## src/rtl/main_control_fsm_pkg.sv

```systemverilog
// rtl/main_control_fsm_pkg.sv - shared opcodes, ALU/mux codes, state encodings and control word for the MIPS main control
package main_control_fsm_pkg;

  localparam int OP_W = 6;

  localparam logic [OP_W-1:0] OP_RTYPE = 6'b000000;
  localparam logic [OP_W-1:0] OP_LW    = 6'b100011;
  localparam logic [OP_W-1:0] OP_SW    = 6'b101011;
  localparam logic [OP_W-1:0] OP_BEQ   = 6'b000100;
  localparam logic [OP_W-1:0] OP_J     = 6'b000010;
  localparam logic [OP_W-1:0] OP_ADDI  = 6'b001000;

  // ALU_control decodes these same codes
  localparam logic [1:0] ALUOP_ADD   = 2'b00;
  localparam logic [1:0] ALUOP_SUB   = 2'b01;
  localparam logic [1:0] ALUOP_FUNCT = 2'b10;

  localparam logic [1:0] SRCB_REGB    = 2'b00;
  localparam logic [1:0] SRCB_FOUR    = 2'b01;
  localparam logic [1:0] SRCB_IMM     = 2'b10;
  localparam logic [1:0] SRCB_IMM_SH2 = 2'b11;

  localparam logic [1:0] PCSRC_ALU    = 2'b00;
  localparam logic [1:0] PCSRC_ALUOUT = 2'b01;
  localparam logic [1:0] PCSRC_JUMP   = 2'b10;

  typedef enum logic [3:0] {
    S_RESET  = 4'd0,
    S_FETCH  = 4'd1,
    S_DECODE = 4'd2,
    S_MEMADR = 4'd3,
    S_MEMRD  = 4'd4,
    S_MEMWB  = 4'd5,
    S_MEMWR  = 4'd6,
    S_EXEC   = 4'd7,
    S_ALUWB  = 4'd8,
    S_BRANCH = 4'd9,
    S_JUMP   = 4'd10,
    S_ADDIEX = 4'd11,
    S_ADDIWB = 4'd12
  } state_t;

  typedef struct packed {
    logic [1:0] alu_op;
    logic       alu_src_a;
    logic [1:0] alu_src_b;
    logic [1:0] pc_source;
    logic       iord;
    logic       mem_read;
    logic       mem_write;
    logic       ir_write;
    logic       reg_dst;
    logic       mem_to_reg;
    logic       reg_write;
    logic       pc_write;
    logic       pc_write_cond;
    logic       illegal_op;
  } ctrl_word_t;

  function automatic logic is_legal_op(input logic [OP_W-1:0] op);
    return op inside {OP_RTYPE, OP_LW, OP_SW, OP_BEQ, OP_J, OP_ADDI};
  endfunction

endpackage

```

## src/rtl/main_control_fsm_if.sv

```systemverilog
// rtl/main_control_fsm_if.sv - opcode/handshake inputs and datapath strobes between control FSM and datapath
interface main_control_fsm_if;

  logic [main_control_fsm_pkg::OP_W-1:0] opcode;
  logic       mem_ready;
  logic [1:0] ALUOp;
  logic       ALUSrcA;
  logic [1:0] ALUSrcB;
  logic [1:0] PCSource;
  logic       IorD;
  logic       MemRead;
  logic       MemWrite;
  logic       IRWrite;
  logic       RegDst;
  logic       MemtoReg;
  logic       RegWrite;
  logic       PCWrite;
  logic       PCWriteCond;
  logic       illegal_op;
  logic [3:0] state_dbg;

  modport master (
    input  opcode, mem_ready,
    output ALUOp, ALUSrcA, ALUSrcB, PCSource, IorD, MemRead, MemWrite, IRWrite,
           RegDst, MemtoReg, RegWrite, PCWrite, PCWriteCond, illegal_op, state_dbg
  );

  modport slave (
    output opcode, mem_ready,
    input  ALUOp, ALUSrcA, ALUSrcB, PCSource, IorD, MemRead, MemWrite, IRWrite,
           RegDst, MemtoReg, RegWrite, PCWrite, PCWriteCond, illegal_op, state_dbg
  );

endinterface

```

## src/rtl/main_control_fsm_ctrl_word_decode.sv

```systemverilog
// rtl/main_control_fsm_ctrl_word_decode.sv - combinational state/mem_ready/opcode to control word decode
module main_control_fsm_ctrl_word_decode
  import main_control_fsm_pkg::*;
(
  input  state_t              state,
  input  logic                mem_ready,
  input  logic [OP_W-1:0]     opcode,
  output ctrl_word_t          cw
);

  always_comb begin
    cw = '0;
    case (state)
      S_FETCH: begin
        cw.mem_read  = 1'b1;
        cw.iord      = 1'b0;
        cw.alu_src_a = 1'b0;
        cw.alu_src_b = SRCB_FOUR;
        cw.alu_op    = ALUOP_ADD;
        cw.pc_source = PCSRC_ALU;
        // IR and PC may only latch once the fetched word is actually valid
        cw.ir_write  = mem_ready;
        cw.pc_write  = mem_ready;
      end
      S_DECODE: begin
        cw.alu_src_b  = SRCB_IMM_SH2;
        cw.alu_op     = ALUOP_ADD;
        cw.illegal_op = !is_legal_op(opcode);
      end
      S_MEMADR, S_ADDIEX: begin
        cw.alu_src_a = 1'b1;
        cw.alu_src_b = SRCB_IMM;
        cw.alu_op    = ALUOP_ADD;
      end
      S_MEMRD: begin
        cw.mem_read = 1'b1;
        cw.iord     = 1'b1;
      end
      S_MEMWB: begin
        cw.reg_write  = 1'b1;
        cw.mem_to_reg = 1'b1;
      end
      S_MEMWR: begin
        cw.mem_write = 1'b1;
        cw.iord      = 1'b1;
      end
      S_EXEC: begin
        cw.alu_src_a = 1'b1;
        cw.alu_src_b = SRCB_REGB;
        cw.alu_op    = ALUOP_FUNCT;
      end
      S_ALUWB: begin
        cw.reg_write = 1'b1;
        cw.reg_dst   = 1'b1;
      end
      S_BRANCH: begin
        cw.alu_src_a     = 1'b1;
        cw.alu_src_b     = SRCB_REGB;
        cw.alu_op        = ALUOP_SUB;
        cw.pc_write_cond = 1'b1;
        cw.pc_source     = PCSRC_ALUOUT;
      end
      S_JUMP: begin
        cw.pc_write  = 1'b1;
        cw.pc_source = PCSRC_JUMP;
      end
      S_ADDIWB: begin
        cw.reg_write = 1'b1;
      end
      default: cw = '0;
    endcase
  end

endmodule

```

## src/rtl/main_control_fsm.sv

```systemverilog
// rtl/main_control_fsm.sv - multicycle MIPS main control: state register and next-state sequencing
module main_control_fsm
  import main_control_fsm_pkg::*;
(
  input  logic                 clk,
  input  logic                 rst_n,
  main_control_fsm_if.master   bus
);

  state_t     state;
  state_t     state_nx;
  ctrl_word_t cw;

  main_control_fsm_ctrl_word_decode u_decode (
    .state     (state),
    .mem_ready (bus.mem_ready),
    .opcode    (bus.opcode),
    .cw        (cw)
  );

  always_comb begin
    state_nx = S_RESET;
    case (state)
      S_RESET:  state_nx = S_FETCH;
      S_FETCH:  state_nx = bus.mem_ready ? S_DECODE : S_FETCH;
      S_DECODE: begin
        case (bus.opcode)
          OP_LW, OP_SW: state_nx = S_MEMADR;
          OP_RTYPE:     state_nx = S_EXEC;
          OP_BEQ:       state_nx = S_BRANCH;
          OP_J:         state_nx = S_JUMP;
          OP_ADDI:      state_nx = S_ADDIEX;
          default:      state_nx = S_FETCH;
        endcase
      end
      S_MEMADR: state_nx = (bus.opcode == OP_LW) ? S_MEMRD : S_MEMWR;
      S_MEMRD:  state_nx = bus.mem_ready ? S_MEMWB : S_MEMRD;
      S_MEMWB:  state_nx = S_FETCH;
      S_MEMWR:  state_nx = bus.mem_ready ? S_FETCH : S_MEMWR;
      S_EXEC:   state_nx = S_ALUWB;
      S_ALUWB:  state_nx = S_FETCH;
      S_BRANCH: state_nx = S_FETCH;
      S_JUMP:   state_nx = S_FETCH;
      S_ADDIEX: state_nx = S_ADDIWB;
      S_ADDIWB: state_nx = S_FETCH;
      default:  state_nx = S_RESET;
    endcase
  end

  // Async reset lands in S_RESET, whose decoded word is all zero, so strobes drop immediately
  always_ff @(posedge clk or negedge rst_n) begin
    if (!rst_n) begin
      state <= S_RESET;
    end else begin
      state <= state_nx;
    end
  end

  assign bus.ALUOp       = cw.alu_op;
  assign bus.ALUSrcA     = cw.alu_src_a;
  assign bus.ALUSrcB     = cw.alu_src_b;
  assign bus.PCSource    = cw.pc_source;
  assign bus.IorD        = cw.iord;
  assign bus.MemRead     = cw.mem_read;
  assign bus.MemWrite    = cw.mem_write;
  assign bus.IRWrite     = cw.ir_write;
  assign bus.RegDst      = cw.reg_dst;
  assign bus.MemtoReg    = cw.mem_to_reg;
  assign bus.RegWrite    = cw.reg_write;
  assign bus.PCWrite     = cw.pc_write;
  assign bus.PCWriteCond = cw.pc_write_cond;
  assign bus.illegal_op  = cw.illegal_op;
  assign bus.state_dbg   = state;

endmodule
```

## src/flat_wrapper.sv

```systemverilog
// flat-port wrapper written by rule: the top's interface ports become plain ports
module main_control_fsm_flat import main_control_fsm_pkg::*;
  (clk, rst_n, bus_opcode, bus_mem_ready, bus_ALUOp, bus_ALUSrcA, bus_ALUSrcB, bus_PCSource, bus_IorD, bus_MemRead, bus_MemWrite, bus_IRWrite, bus_RegDst, bus_MemtoReg, bus_RegWrite, bus_PCWrite, bus_PCWriteCond, bus_illegal_op, bus_state_dbg);
  main_control_fsm_if bus_i ();
  input  logic clk;
  input  logic rst_n;
  input wire logic [$bits(bus_i.opcode)-1:0] bus_opcode;
  input wire logic [$bits(bus_i.mem_ready)-1:0] bus_mem_ready;
  output wire logic [$bits(bus_i.ALUOp)-1:0] bus_ALUOp;
  output wire logic [$bits(bus_i.ALUSrcA)-1:0] bus_ALUSrcA;
  output wire logic [$bits(bus_i.ALUSrcB)-1:0] bus_ALUSrcB;
  output wire logic [$bits(bus_i.PCSource)-1:0] bus_PCSource;
  output wire logic [$bits(bus_i.IorD)-1:0] bus_IorD;
  output wire logic [$bits(bus_i.MemRead)-1:0] bus_MemRead;
  output wire logic [$bits(bus_i.MemWrite)-1:0] bus_MemWrite;
  output wire logic [$bits(bus_i.IRWrite)-1:0] bus_IRWrite;
  output wire logic [$bits(bus_i.RegDst)-1:0] bus_RegDst;
  output wire logic [$bits(bus_i.MemtoReg)-1:0] bus_MemtoReg;
  output wire logic [$bits(bus_i.RegWrite)-1:0] bus_RegWrite;
  output wire logic [$bits(bus_i.PCWrite)-1:0] bus_PCWrite;
  output wire logic [$bits(bus_i.PCWriteCond)-1:0] bus_PCWriteCond;
  output wire logic [$bits(bus_i.illegal_op)-1:0] bus_illegal_op;
  output wire logic [$bits(bus_i.state_dbg)-1:0] bus_state_dbg;
  assign bus_i.opcode = bus_opcode;
  assign bus_i.mem_ready = bus_mem_ready;
  assign bus_ALUOp = bus_i.ALUOp;
  assign bus_ALUSrcA = bus_i.ALUSrcA;
  assign bus_ALUSrcB = bus_i.ALUSrcB;
  assign bus_PCSource = bus_i.PCSource;
  assign bus_IorD = bus_i.IorD;
  assign bus_MemRead = bus_i.MemRead;
  assign bus_MemWrite = bus_i.MemWrite;
  assign bus_IRWrite = bus_i.IRWrite;
  assign bus_RegDst = bus_i.RegDst;
  assign bus_MemtoReg = bus_i.MemtoReg;
  assign bus_RegWrite = bus_i.RegWrite;
  assign bus_PCWrite = bus_i.PCWrite;
  assign bus_PCWriteCond = bus_i.PCWriteCond;
  assign bus_illegal_op = bus_i.illegal_op;
  assign bus_state_dbg = bus_i.state_dbg;
  main_control_fsm u_core (.clk(clk), .rst_n(rst_n), .bus(bus_i));
endmodule
```

## config.mk

```make
export PLATFORM = asap7
export DESIGN_NAME = main_control_fsm_flat
export DESIGN_NICKNAME = d
export VERILOG_FILES = /design/src/rtl/main_control_fsm_pkg.sv /design/src/rtl/main_control_fsm_if.sv /design/src/rtl/main_control_fsm_ctrl_word_decode.sv /design/src/rtl/main_control_fsm.sv /design/src/flat_wrapper.sv
export SDC_FILE = /design/constraint.sdc
export NUM_CORES = 1
export LEC_CHECK = 0
export ABC_AREA = 1
export BUFFER_PORTS_ARGS = -buffer_cell BUFx2_ASAP7_75t_R
export CAP_MARGIN = 20
export CORE_UTILIZATION = 53
export CORNER = TC
export CTS_CLUSTER_SIZE = 14
export DETAILED_ROUTE_END_ITERATION = 16
export PLACE_DENSITY_LB_ADDON = 0.1
export SETUP_SLACK_MARGIN = 5.0
export SLEW_MARGIN = 25
export SYNTH_ARGS = -nofsm -noshare
export SYNTH_HDL_FRONTEND = slang
export SYNTH_SLANG_ARGS = --single-unit
```

## constraint.sdc

```tcl
# times in ps, capacitances in fF
create_clock -name clk -period 470 [get_ports clk]
set_input_delay 70.5 -clock clk [delete_from_list [all_inputs] [get_ports clk]]
set_output_delay 70.5 -clock clk [all_outputs]
set_load 5 [all_outputs]
```

==> out/qor.yml, run 1 <==
min_path_type: "in2async"
syn_to_final_growth_pct: 29.9
vias: 776
setup_viol: 0
relSlewSlack: 0.715
hold_viol: 0
ff2ff_path_depth: 5
die_w_um: 6.30
period_needed_ps: 351
synthTopCellsByArea: "NOR2x1 (17%), DFFASRHQNx1 (15%), NAND2x1 (13%)"
synth-main-ff-cell: "DFFASRHQNx1"
cp_slowest_cell: "DFFASRHQNx1"
r2r_start: "u_core.bus.state_dbg[2]$_DFF_PN0_"
preCtsSetupSlack_ps: 156
cts_buffer_depth: 2
worst_slew_pin_slew_ps: 91.3
synth_top_area_share: 0.170
slew_viol_final: 0
maxCapViolCount: 0
root_buffer: "BUFx2"
die_h_um: 6.30
drt_iter0_drc: 10
cp.required_ps: 400
power_mw: 0.153
routed_via_density: 5.11
reg2reg_to: "u_core.bus.state_dbg[0]$_DFF_PN0_"
portBuffers: 29
die_area_um2: 39.7
synth_area_per_cell_um2: 0.108
h-tree-depth: 1
clkLatencyLatePin_ps: 34
slowest_delay_ps: 93
start_kind: "register"
critPathTopFamily: "simple AND/OR/NAND/NOR gates"
synth.distinct_cells: 24
numCtsBuffers: 3
cts.sinks: 4
gr-usage-all-layers: 0.0589
endpoint_kind: "output pin"
p_leak_nw: 10.5
sequential_cell_area_um2: 1.52
num_antenna_cells: 0
fmax_mhz: 2850
fillerInstances: 98
overflow: 0
yosysWarnings: 1
syn_inst: 91
synth_seq_cells: 4
grt_pass1_wl_um: 313
setup_tns_ps: 0
grt_max_degree: 7
rsz0062_at_grt: "false"
finalWeightedCongestion: 0.478
synth_area_um2: 9.80
wire_per_inst_um: 1.16
async_flop_share: 1.00
fp-row-count: 15
ctsHoldBuffers: 0
yosys-top-cells-count: "NOR2x1 (19), NAND2x1 (14), INVx1 (11)"
clk_pin_slew_ps: 9
arrival_ps: 280
io_pins: 30
worst-path-buf-inv: 1
yosysMostFrequentCell: "NOR2x1"
status: "complete, no violations"
drc: 0
period_share: 0.747
cts_setup_buffers: 0
ir_drop_v: 0.00318
drt_wl_total_um: 176
yosysTopAreaCell: "NOR2x1"
largest_register_ffs: 4
powerDensity_nw_per_um2: 12100
start_util: 0.567
num-nets-final: 133
critPathMaxFanout: 6
dp_hpwl_um: 166
ys_seq_area_frac: 0.155
grt_pass1_vias: 814
fin_worst_skew_ps: 1.06
cts.repair.resized: 0
cts_tree: "built"
dr.pass1.iters: 2
multi_input_area_um2: 7.00
crit_chain: "AND2x4 > NAND2x1 > AOI21x1 > AND2x2 > BUFx2"
ant_nets: 0
postLayoutSetupSlackWorst_ps: 119
core_um2: 17.3
critical_path_class: "reg2out"
r2r_slack_ps: 238
drive_gt1_frac: 0.426
-- power breakdown --
group	internal, mW	total (mW)	switching (mW)
combinational	0.0411	0.119	0.0775
sequential	0.0140	0.0248	0.0108
clock	0.00640	0.0100	0.00361
total	0.0615	0.153	0.0919
-- through the flow --
step	hold WS, ps	instances	area (µm²)	utilization
finish	28.8	152	12.7	0.737
global route	27.7	152	12.7	0.737
CTS	28.8	152	12.7	0.737
detailed placement	65.3	149	12.5	0.724
global placement	65.2	149	12.5	0.724
floorplan	49.3	94	9.93	-
-- final cells by class --
cell class	instances	share of cell area
multi-input cells	67	0.550
repair buffers	29	0.166
flip-flops and latches	4	0.119
well taps	30	0.0687
inverters	15	0.0653
clock buffers	3	0.0172
tie cells	4	0.0137
-- kinds of logic after synthesis --
logic type | after synthesis | share of synthesized area
flip-flops | 4 | 0.155
AO/OA/AOI/OAI | 9 | 0.101
AND/OR/NAND/NOR | 58 | 0.613
buffers and inverters | 19 | 0.126
other | 1 | 0.00446
-- worst reg2reg max path, stage delays in order, from the launching register on --
cell	delay (ps)
DFFASRHQNx1	93
AND2x4	37
NAND2x1	26
AOI21x1	25
NOR2x1	17
NAND2x1	15
-- placed cells by master (no fill, tap or decap) --
cell type	n
OAI21x1	2
NAND2x2	7
AND3x4	1
AND2x2	6
OR3x1	2
AO21x1	3
NOR2x2	1
INVx2	1
INVx1	11
INVx4	2
NAND3x1	3
NOR3x1	1
NAND2x1	14
NOR2x1	19
AND2x4	1
TIEHIx1	4
AOI21x1	3
INVx6	1
DFFASRHQNx1	4
OAI22x1	1
AND3x1	3
BUFx2	32
-- per-layer routing --
layer  global-route usage  up-vias  routed length, µm
M1                      -      331                  -
M2                  0.113      382                 63
M3                  0.130       49                 89
M4                 0.0124       14                 13
M5                 0.0285        0                  9
M6                      0        0                  0
M7                      0        -                  0
-- worst max-delay path by stage --
| stage | cells after the start | endpoint | slack (ps) | startpoint |
|---|---|---|---|---|
| 6_report | 5 | bus_illegal_op | 119 | u_core.bus.state_dbg[2]$_DFF_PN0_ |
| 5_1_grt | 5 | bus_illegal_op | 111 | u_core.bus.state_dbg[2]$_DFF_PN0_ |
| 4_1_cts | 5 | bus_illegal_op | 119 | u_core.bus.state_dbg[2]$_DFF_PN0_ |
| 3_5_place_dp | 5 | bus_illegal_op | 156 | u_core.bus.state_dbg[2]$_DFF_PN0_ |
| 3_3_place_gp | 5 | bus_illegal_op | 159 | u_core.bus.state_dbg[2]$_DFF_PN0_ |
| 2_1_floorplan | 4 | bus_ALUSrcA | 172 | u_core.bus.state_dbg[3]$_DFF_PN0_ |
(Power assumes the default switching activity.)
==> run 2: changes to the inputs <==
CORE_UTILIZATION = 44   (was 53)
clock period = 320 ps   (was 470 ps; I/O delays follow)
==> run 2 against run 1 <==
Non-clock buffer count rose by 5. Sequential power rose by 34%. Clock power rose by 50%. First-iteration DRC count rose by 10%. Setup slack got worse by 110 ps. Sequential cell count did not move. Critical path type unchanged. Largest cell class unchanged. Largest power group unchanged. Highest routed layer unchanged.
==> out/qor.yml, run 2 (synthesis gave the netlist of run 1 again) <==
status: "complete, no violations"  # unchanged
slew_viol_final: 0  # unchanged
fp-row-count: 17  # was 15
fillerInstances: 134  # was 98
cts_tree: "built"  # unchanged
period_needed_ps: 307
drt_wl_total_um: 190  # was 176 µm
slowest_delay_ps: 86  # was 93 ps
overflow: 0  # unchanged
drive_gt1_frac: 0.449  # was 0.426
maxCapViolCount: 0  # unchanged
critical_path_class: "reg2out"  # unchanged
multi_input_area_um2: 7.00  # unchanged
routed_via_density: 4.88  # was 5.11
cts.repair.resized: 0  # unchanged
root_buffer: "BUFx2"  # unchanged
relSlewSlack: 0.702  # was 0.715
ant_nets: 0  # unchanged
arrival_ps: 259  # was 280 ps
cts_buffer_depth: 2  # unchanged
period_share: 0.960
worst_slew_pin_slew_ps: 95.2  # was 91.3 ps
setup_viol: 0  # unchanged
vias: 785  # was 776
p_leak_nw: 11.1  # was 10.5 nW
start_util: 0.460  # was 0.567
cp_slowest_cell: "DFFASRHQNx1"  # unchanged
die_area_um2: 45.1  # was 39.7 µm²
endpoint_kind: "output pin"  # unchanged
die_h_um: 6.72  # was 6.30 µm
grt_max_degree: 7  # unchanged
power_mw: 0.237  # was 0.153 mW
clk_pin_slew_ps: 10  # was 9 ps
critPathMaxFanout: 6  # unchanged
cp.required_ps: 272  # was 400 ps
setup_tns_ps: 0  # unchanged
fin_worst_skew_ps: 1.63  # was 1.06 ps
portBuffers: 29  # unchanged
rsz0062_at_grt: "false"  # unchanged
drt_iter0_drc: 11  # was 10
fmax_mhz: 3260
io_pins: 30  # unchanged
powerDensity_nw_per_um2: 17800  # was 12100 nW/µm²
gr-usage-all-layers: 0.0543  # was 0.0589
dp_hpwl_um: 173  # was 166 µm
crit_chain: "NOR2x1 > NAND2x1 > INVx1 > OR3x1 > BUFx2"  # was AND2x4 > NAND2x1 > AOI21x1 > AND2x2 > BUFx2
ctsHoldBuffers: 0  # unchanged
wire_per_inst_um: 1.18  # was 1.16 µm
core_um2: 21.3  # was 17.3 µm²
dr.pass1.iters: 2  # unchanged
start_kind: "register"  # unchanged
hold-worst-slack_ps: 5.37  # was 28.8 ps
grt_pass1_vias: 790  # was 814
final_common_cell: "BUFx2"  # unchanged
finalWeightedCongestion: 0.498  # was 0.478
h-tree-depth: 1  # unchanged
num_antenna_cells: 0  # unchanged
hold_viol: 0  # unchanged
drc: 0  # unchanged
sequential_cell_area_um2: 1.52  # unchanged
largest_register_ffs: 4  # unchanged
min_path_type: "in2async"  # unchanged
layout_common_cells: "BUFx2 (32), NOR2x1 (19), NAND2x1 (14)"  # unchanged
clkLatencyLatePin_ps: 34  # about the same
die_w_um: 6.72  # was 6.30 µm
numCtsBuffers: 3  # unchanged
grt_pass1_wl_um: 307  # was 313 µm
cts.sinks: 4  # unchanged
syn_to_final_growth_pct: 35.6  # was 29.9%
num-nets-final: 138  # was 133
ir_drop_v: 0.00562  # was 0.00318 V
-- run 2: cell types whose count changed in the layout (fill, tap and decap cells not counted), sizes merged --
cell  delta
BUF      +5
-- run 2: where the power goes --
part,leakage (nW),internal (mW),switching (mW)
logic,10.3,0.0693,0.119
clock network,0.205,0.00941,0.00556
registers,0.642,0.0206,0.0127
-- run 2: final cells by class --
type / instances / share of cell area
multi-input combinational: 67 / 0.527
tap: 34 / 0.0746
timing repair buffer: 34 / 0.192
inverter: 15 / 0.0626
tie: 4 / 0.0132
clock buffer: 3 / 0.0165
sequential: 4 / 0.114
-- run 2: routing by layer --
layer | vias up | global-route usage | routed length [µm]
M7 | - | 0 | 0
M6 | 0 | 0 | 0
M4 | 16 | 0.0204 | 21
M5 | 0 | 0.0318 | 12
M2 | 383 | 0.0895 | 56
M3 | 45 | 0.122 | 99
M1 | 341 | - | -
-- run 2: stage by stage --
step | cell area, µm² | std cells | util | worst slack [ps]
2_1_floorplan | 9.93 | 94 | - | 44.0
6_report | 13.3 | 161 | 0.623 | 13.0
4_1_cts | 12.9 | 157 | 0.607 | 6.66
5_1_grt | 13.3 | 161 | 0.623 | 5.31
3_5_place_dp | 12.7 | 154 | 0.596 | 44.4
3_3_place_gp | 12.7 | 154 | 0.596 | 47.4
-- run 2: critical path: cells and delay by family (launching register included) --
kind                   cells  cell delay, ps
AND/OR/NAND/NOR            3              97
flip-flops                 1              86
buffers and inverters      2              41
-- run 2: final timing paths --
kind                            cells after the start  slack [ps]                                 to                               from
worst min-delay path                                1           5  u_core.bus.state_dbg[1]$_DFF_PN0_                              rst_n
worst min register to register                      3          97  u_core.bus.state_dbg[0]$_DFF_PN0_  u_core.bus.state_dbg[3]$_DFF_PN0_
min in group clk                                    4          64  u_core.bus.state_dbg[0]$_DFF_PN0_                      bus_mem_ready
worst max-delay path                                5          13                        bus_ALUSrcA  u_core.bus.state_dbg[0]$_DFF_PN0_
worst max register to register                      5          80  u_core.bus.state_dbg[2]$_DFF_PN0_  u_core.bus.state_dbg[2]$_DFF_PN0_
max in group asynchronous                           1         300  u_core.bus.state_dbg[3]$_DFF_PN0_                              rst_n
-- run 2: repair_timing --
action                     CTS  global route
setup endpoints to repair    0             1
hold endpoints to repair     0             0
setup buffers                0             4
==> run 3: changes to the inputs <==
CELL_PAD_IN_SITES_DETAIL_PLACEMENT = 1   (was not set)
CELL_PAD_IN_SITES_GLOBAL_PLACEMENT = 2   (was not set)
CORE_ASPECT_RATIO = 1.75   (was not set)
CORE_UTILIZATION = 25   (was 44)
==> run 3 against run 2 <==
First-iteration DRC count shrank 45%. Sequential power shrank 15%. Combinational power grew 3%. Clock skew is 0.57 ps lower. Utilization down 25 points. Power shrank 0.42%. Hold slack better by 1.2 ps. Clock power is essentially flat. Cell count rose by 16%. Highest routed layer unchanged.
==> out/qor.yml, run 3 (synthesis gave the netlist of run 1 again) <==
overflow: 0  # unchanged
finalWeightedCongestion: 0.503  # was 0.498
slew_viol_final: 0  # unchanged
sequential_cell_area_um2: 1.52  # unchanged
largest_register_ffs: 4  # unchanged
clkLatencyLatePin_ps: 33  # was 34 ps
cts_tree: "built"  # unchanged
numCtsBuffers: 3  # unchanged
ant_nets: 0  # unchanged
p_clk_frac: 0.062  # was 0.063
cp.required_ps: 272  # about the same
die_w_um: 6.73  # was 6.72 µm
vias: 778  # was 785
gr-usage-all-layers: 0.0449  # was 0.0543
dp_cells: 180  # was 154
h-tree-depth: 1  # unchanged
share_comb_of_total_power: 0.818  # was 0.796
grt_pass1_vias: 857  # was 790
setup_viol: 0  # unchanged
powerDensity_nw_per_um2: 16800  # was 17800 nW/µm²
worst_slew_pin_slew_ps: 86.3  # was 95.2 ps
root_buffer: "BUFx2"  # unchanged
start_kind: "register"  # unchanged
ff2ff_path_depth: 7  # was 5
die_area_um2: 69.2  # was 45.1 µm²
final_area_um2: 14.0  # was 13.3 µm²
wire_per_inst_um: 1.23  # was 1.18 µm
fin_worst_skew_ps: 1.07  # was 1.63 ps
setup_tns_ps: 0  # unchanged
status: "complete, no violations"  # unchanged
hold_viol: 0  # unchanged
grt_pass1_wl_um: 391  # was 307 µm
drt_iter0_drc: 6  # was 11
dp_hpwl_um: 219  # was 173 µm
drc: 0  # unchanged
io_pins: 30  # unchanged
final_common_cell: "BUFx2"  # unchanged
cts_buffer_depth: 2  # unchanged
core_um2: 38.1  # was 21.3 µm²
cts_setup_buffers: 0  # unchanged
clk_pin_slew_ps: 9  # was 10 ps
num_antenna_cells: 0  # unchanged
intPower_mw: 0.0987  # was 0.0993 mW
ir_drop_v: 0.00421  # was 0.00562 V
period_needed_ps: 306  # was 307 ps
rsz0062_at_grt: "false"  # unchanged
drt_wl_total_um: 228  # was 190 µm
p_leak_nw: 11.1  # about the same
dpl_cell_area_um2: 13.5  # was 12.7 µm²
start_util: 0.257  # was 0.460
power_mw: 0.236  # was 0.237 mW
critPathMaxFanout: 5  # was 6
fp-row-count: 30  # was 17
fillerInstances: 280  # was 134
cts.sinks: 4  # unchanged
drive_gt1_frac: 0.444  # was 0.449
grt_max_degree: 7  # unchanged
die_h_um: 10.3  # was 6.72 µm
maxCapViolCount: 0  # unchanged
period_share: 0.956  # was 0.960
portBuffers: 29  # unchanged
num-nets-final: 137  # was 138
pwr-share-seq: 0.119  # was 0.141
cts.repair.resized: 0  # unchanged
p_switching_mw: 0.137  # about the same
endpoint_kind: "output pin"  # unchanged
layout_common_cells: "BUFx2 (32), NOR2x1 (19), NAND2x1 (14)"  # unchanged
relSlewSlack: 0.730  # was 0.702
arrival_ps: 258  # was 259 ps
fin_cells: 186  # was 161
fmax_mhz: 3270  # was 3260 MHz
ctsHoldBuffers: 0  # unchanged
multi_input_area_um2: 7.00  # unchanged
syn_to_final_growth_pct: 43.0  # was 35.6%
min_path_type: "in2async"  # unchanged
routed_via_density: 4.18  # was 4.88
critical_path_class: "reg2out"  # unchanged
p_sw_frac: 0.581  # about the same
dr.pass1.iters: 2  # unchanged
[run 3: cell count changes in the layout (fill, tap and decap cells not counted)]
cell / change
BUFx6f: +1
BUFx3: -2
[run 3: critical path: stages (launching register included)]
cell         delay [ps]
DFFASRHQNx1          90
NOR2x1               36
NAND2x1              29
INVx1                12
OR3x1                29
BUFx2                28
[run 3: power by group through the flow]
stage               Combinational (mW)  Clock, mW  Sequential (mW)
floorplan                        0.156          0           0.0270
global placement                 0.178          0           0.0370
detailed placement               0.178          0           0.0371
CTS                              0.179     0.0149           0.0370
global route                     0.203     0.0157           0.0285
finish                           0.193     0.0147           0.0282
[run 3: per-stage QoR]
stage,worst slack [ps],hold WS [ps],utilization
floorplan,44.0,26.8,-
global placement,48.1,42.9,0.354
detailed placement,44.1,43.1,0.354
CTS,6.07,6.50,0.360
global route,6.28,5.26,0.368
finish,14.2,6.56,0.368
[run 3: final cells by class]
| type | instances | share of cell area |
|---|---|---|
| inverters | 15 | 0.0593 |
| well taps | 60 | 0.125 |
| flip-flops and latches | 4 | 0.108 |
| multi-input cells | 67 | 0.499 |
| tie cells | 4 | 0.0125 |
| clock buffers | 3 | 0.0156 |
| repair buffers | 33 | 0.180 |
[run 3: path summary, 6_finish.rpt]
kind | startpoint | to | slack (ps)
min | rst_n | u_core.bus.state_dbg[3]$_DFF_PN0_ | 7
min reg2reg | u_core.bus.state_dbg[3]$_DFF_PN0_ | u_core.bus.state_dbg[0]$_DFF_PN0_ | 99
max reg2reg | u_core.bus.state_dbg[0]$_DFF_PN0_ | u_core.bus.state_dbg[2]$_DFF_PN0_ | 92
max in group asynchronous | rst_n | u_core.bus.state_dbg[0]$_DFF_PN0_ | 299
max | u_core.bus.state_dbg[1]$_DFF_PN0_ | bus_ALUSrcA | 14
min in group clk | bus_mem_ready | u_core.bus.state_dbg[0]$_DFF_PN0_ | 64
[run 3: per-layer routing]
layer | track usage | up-vias | part of all wire | wire length [µm]
M4 | 0.0152 | 14 | 0.075 | 17
M3 | 0.105 | 35 | 0.60 | 136
M6 | 0 | 0 | 0 | 0
M7 | 0 | - | 0 | 0
M1 | - | 339 | - | -
M5 | 0.0211 | 0 | 0.048 | 11
M2 | 0.0722 | 390 | 0.28 | 63
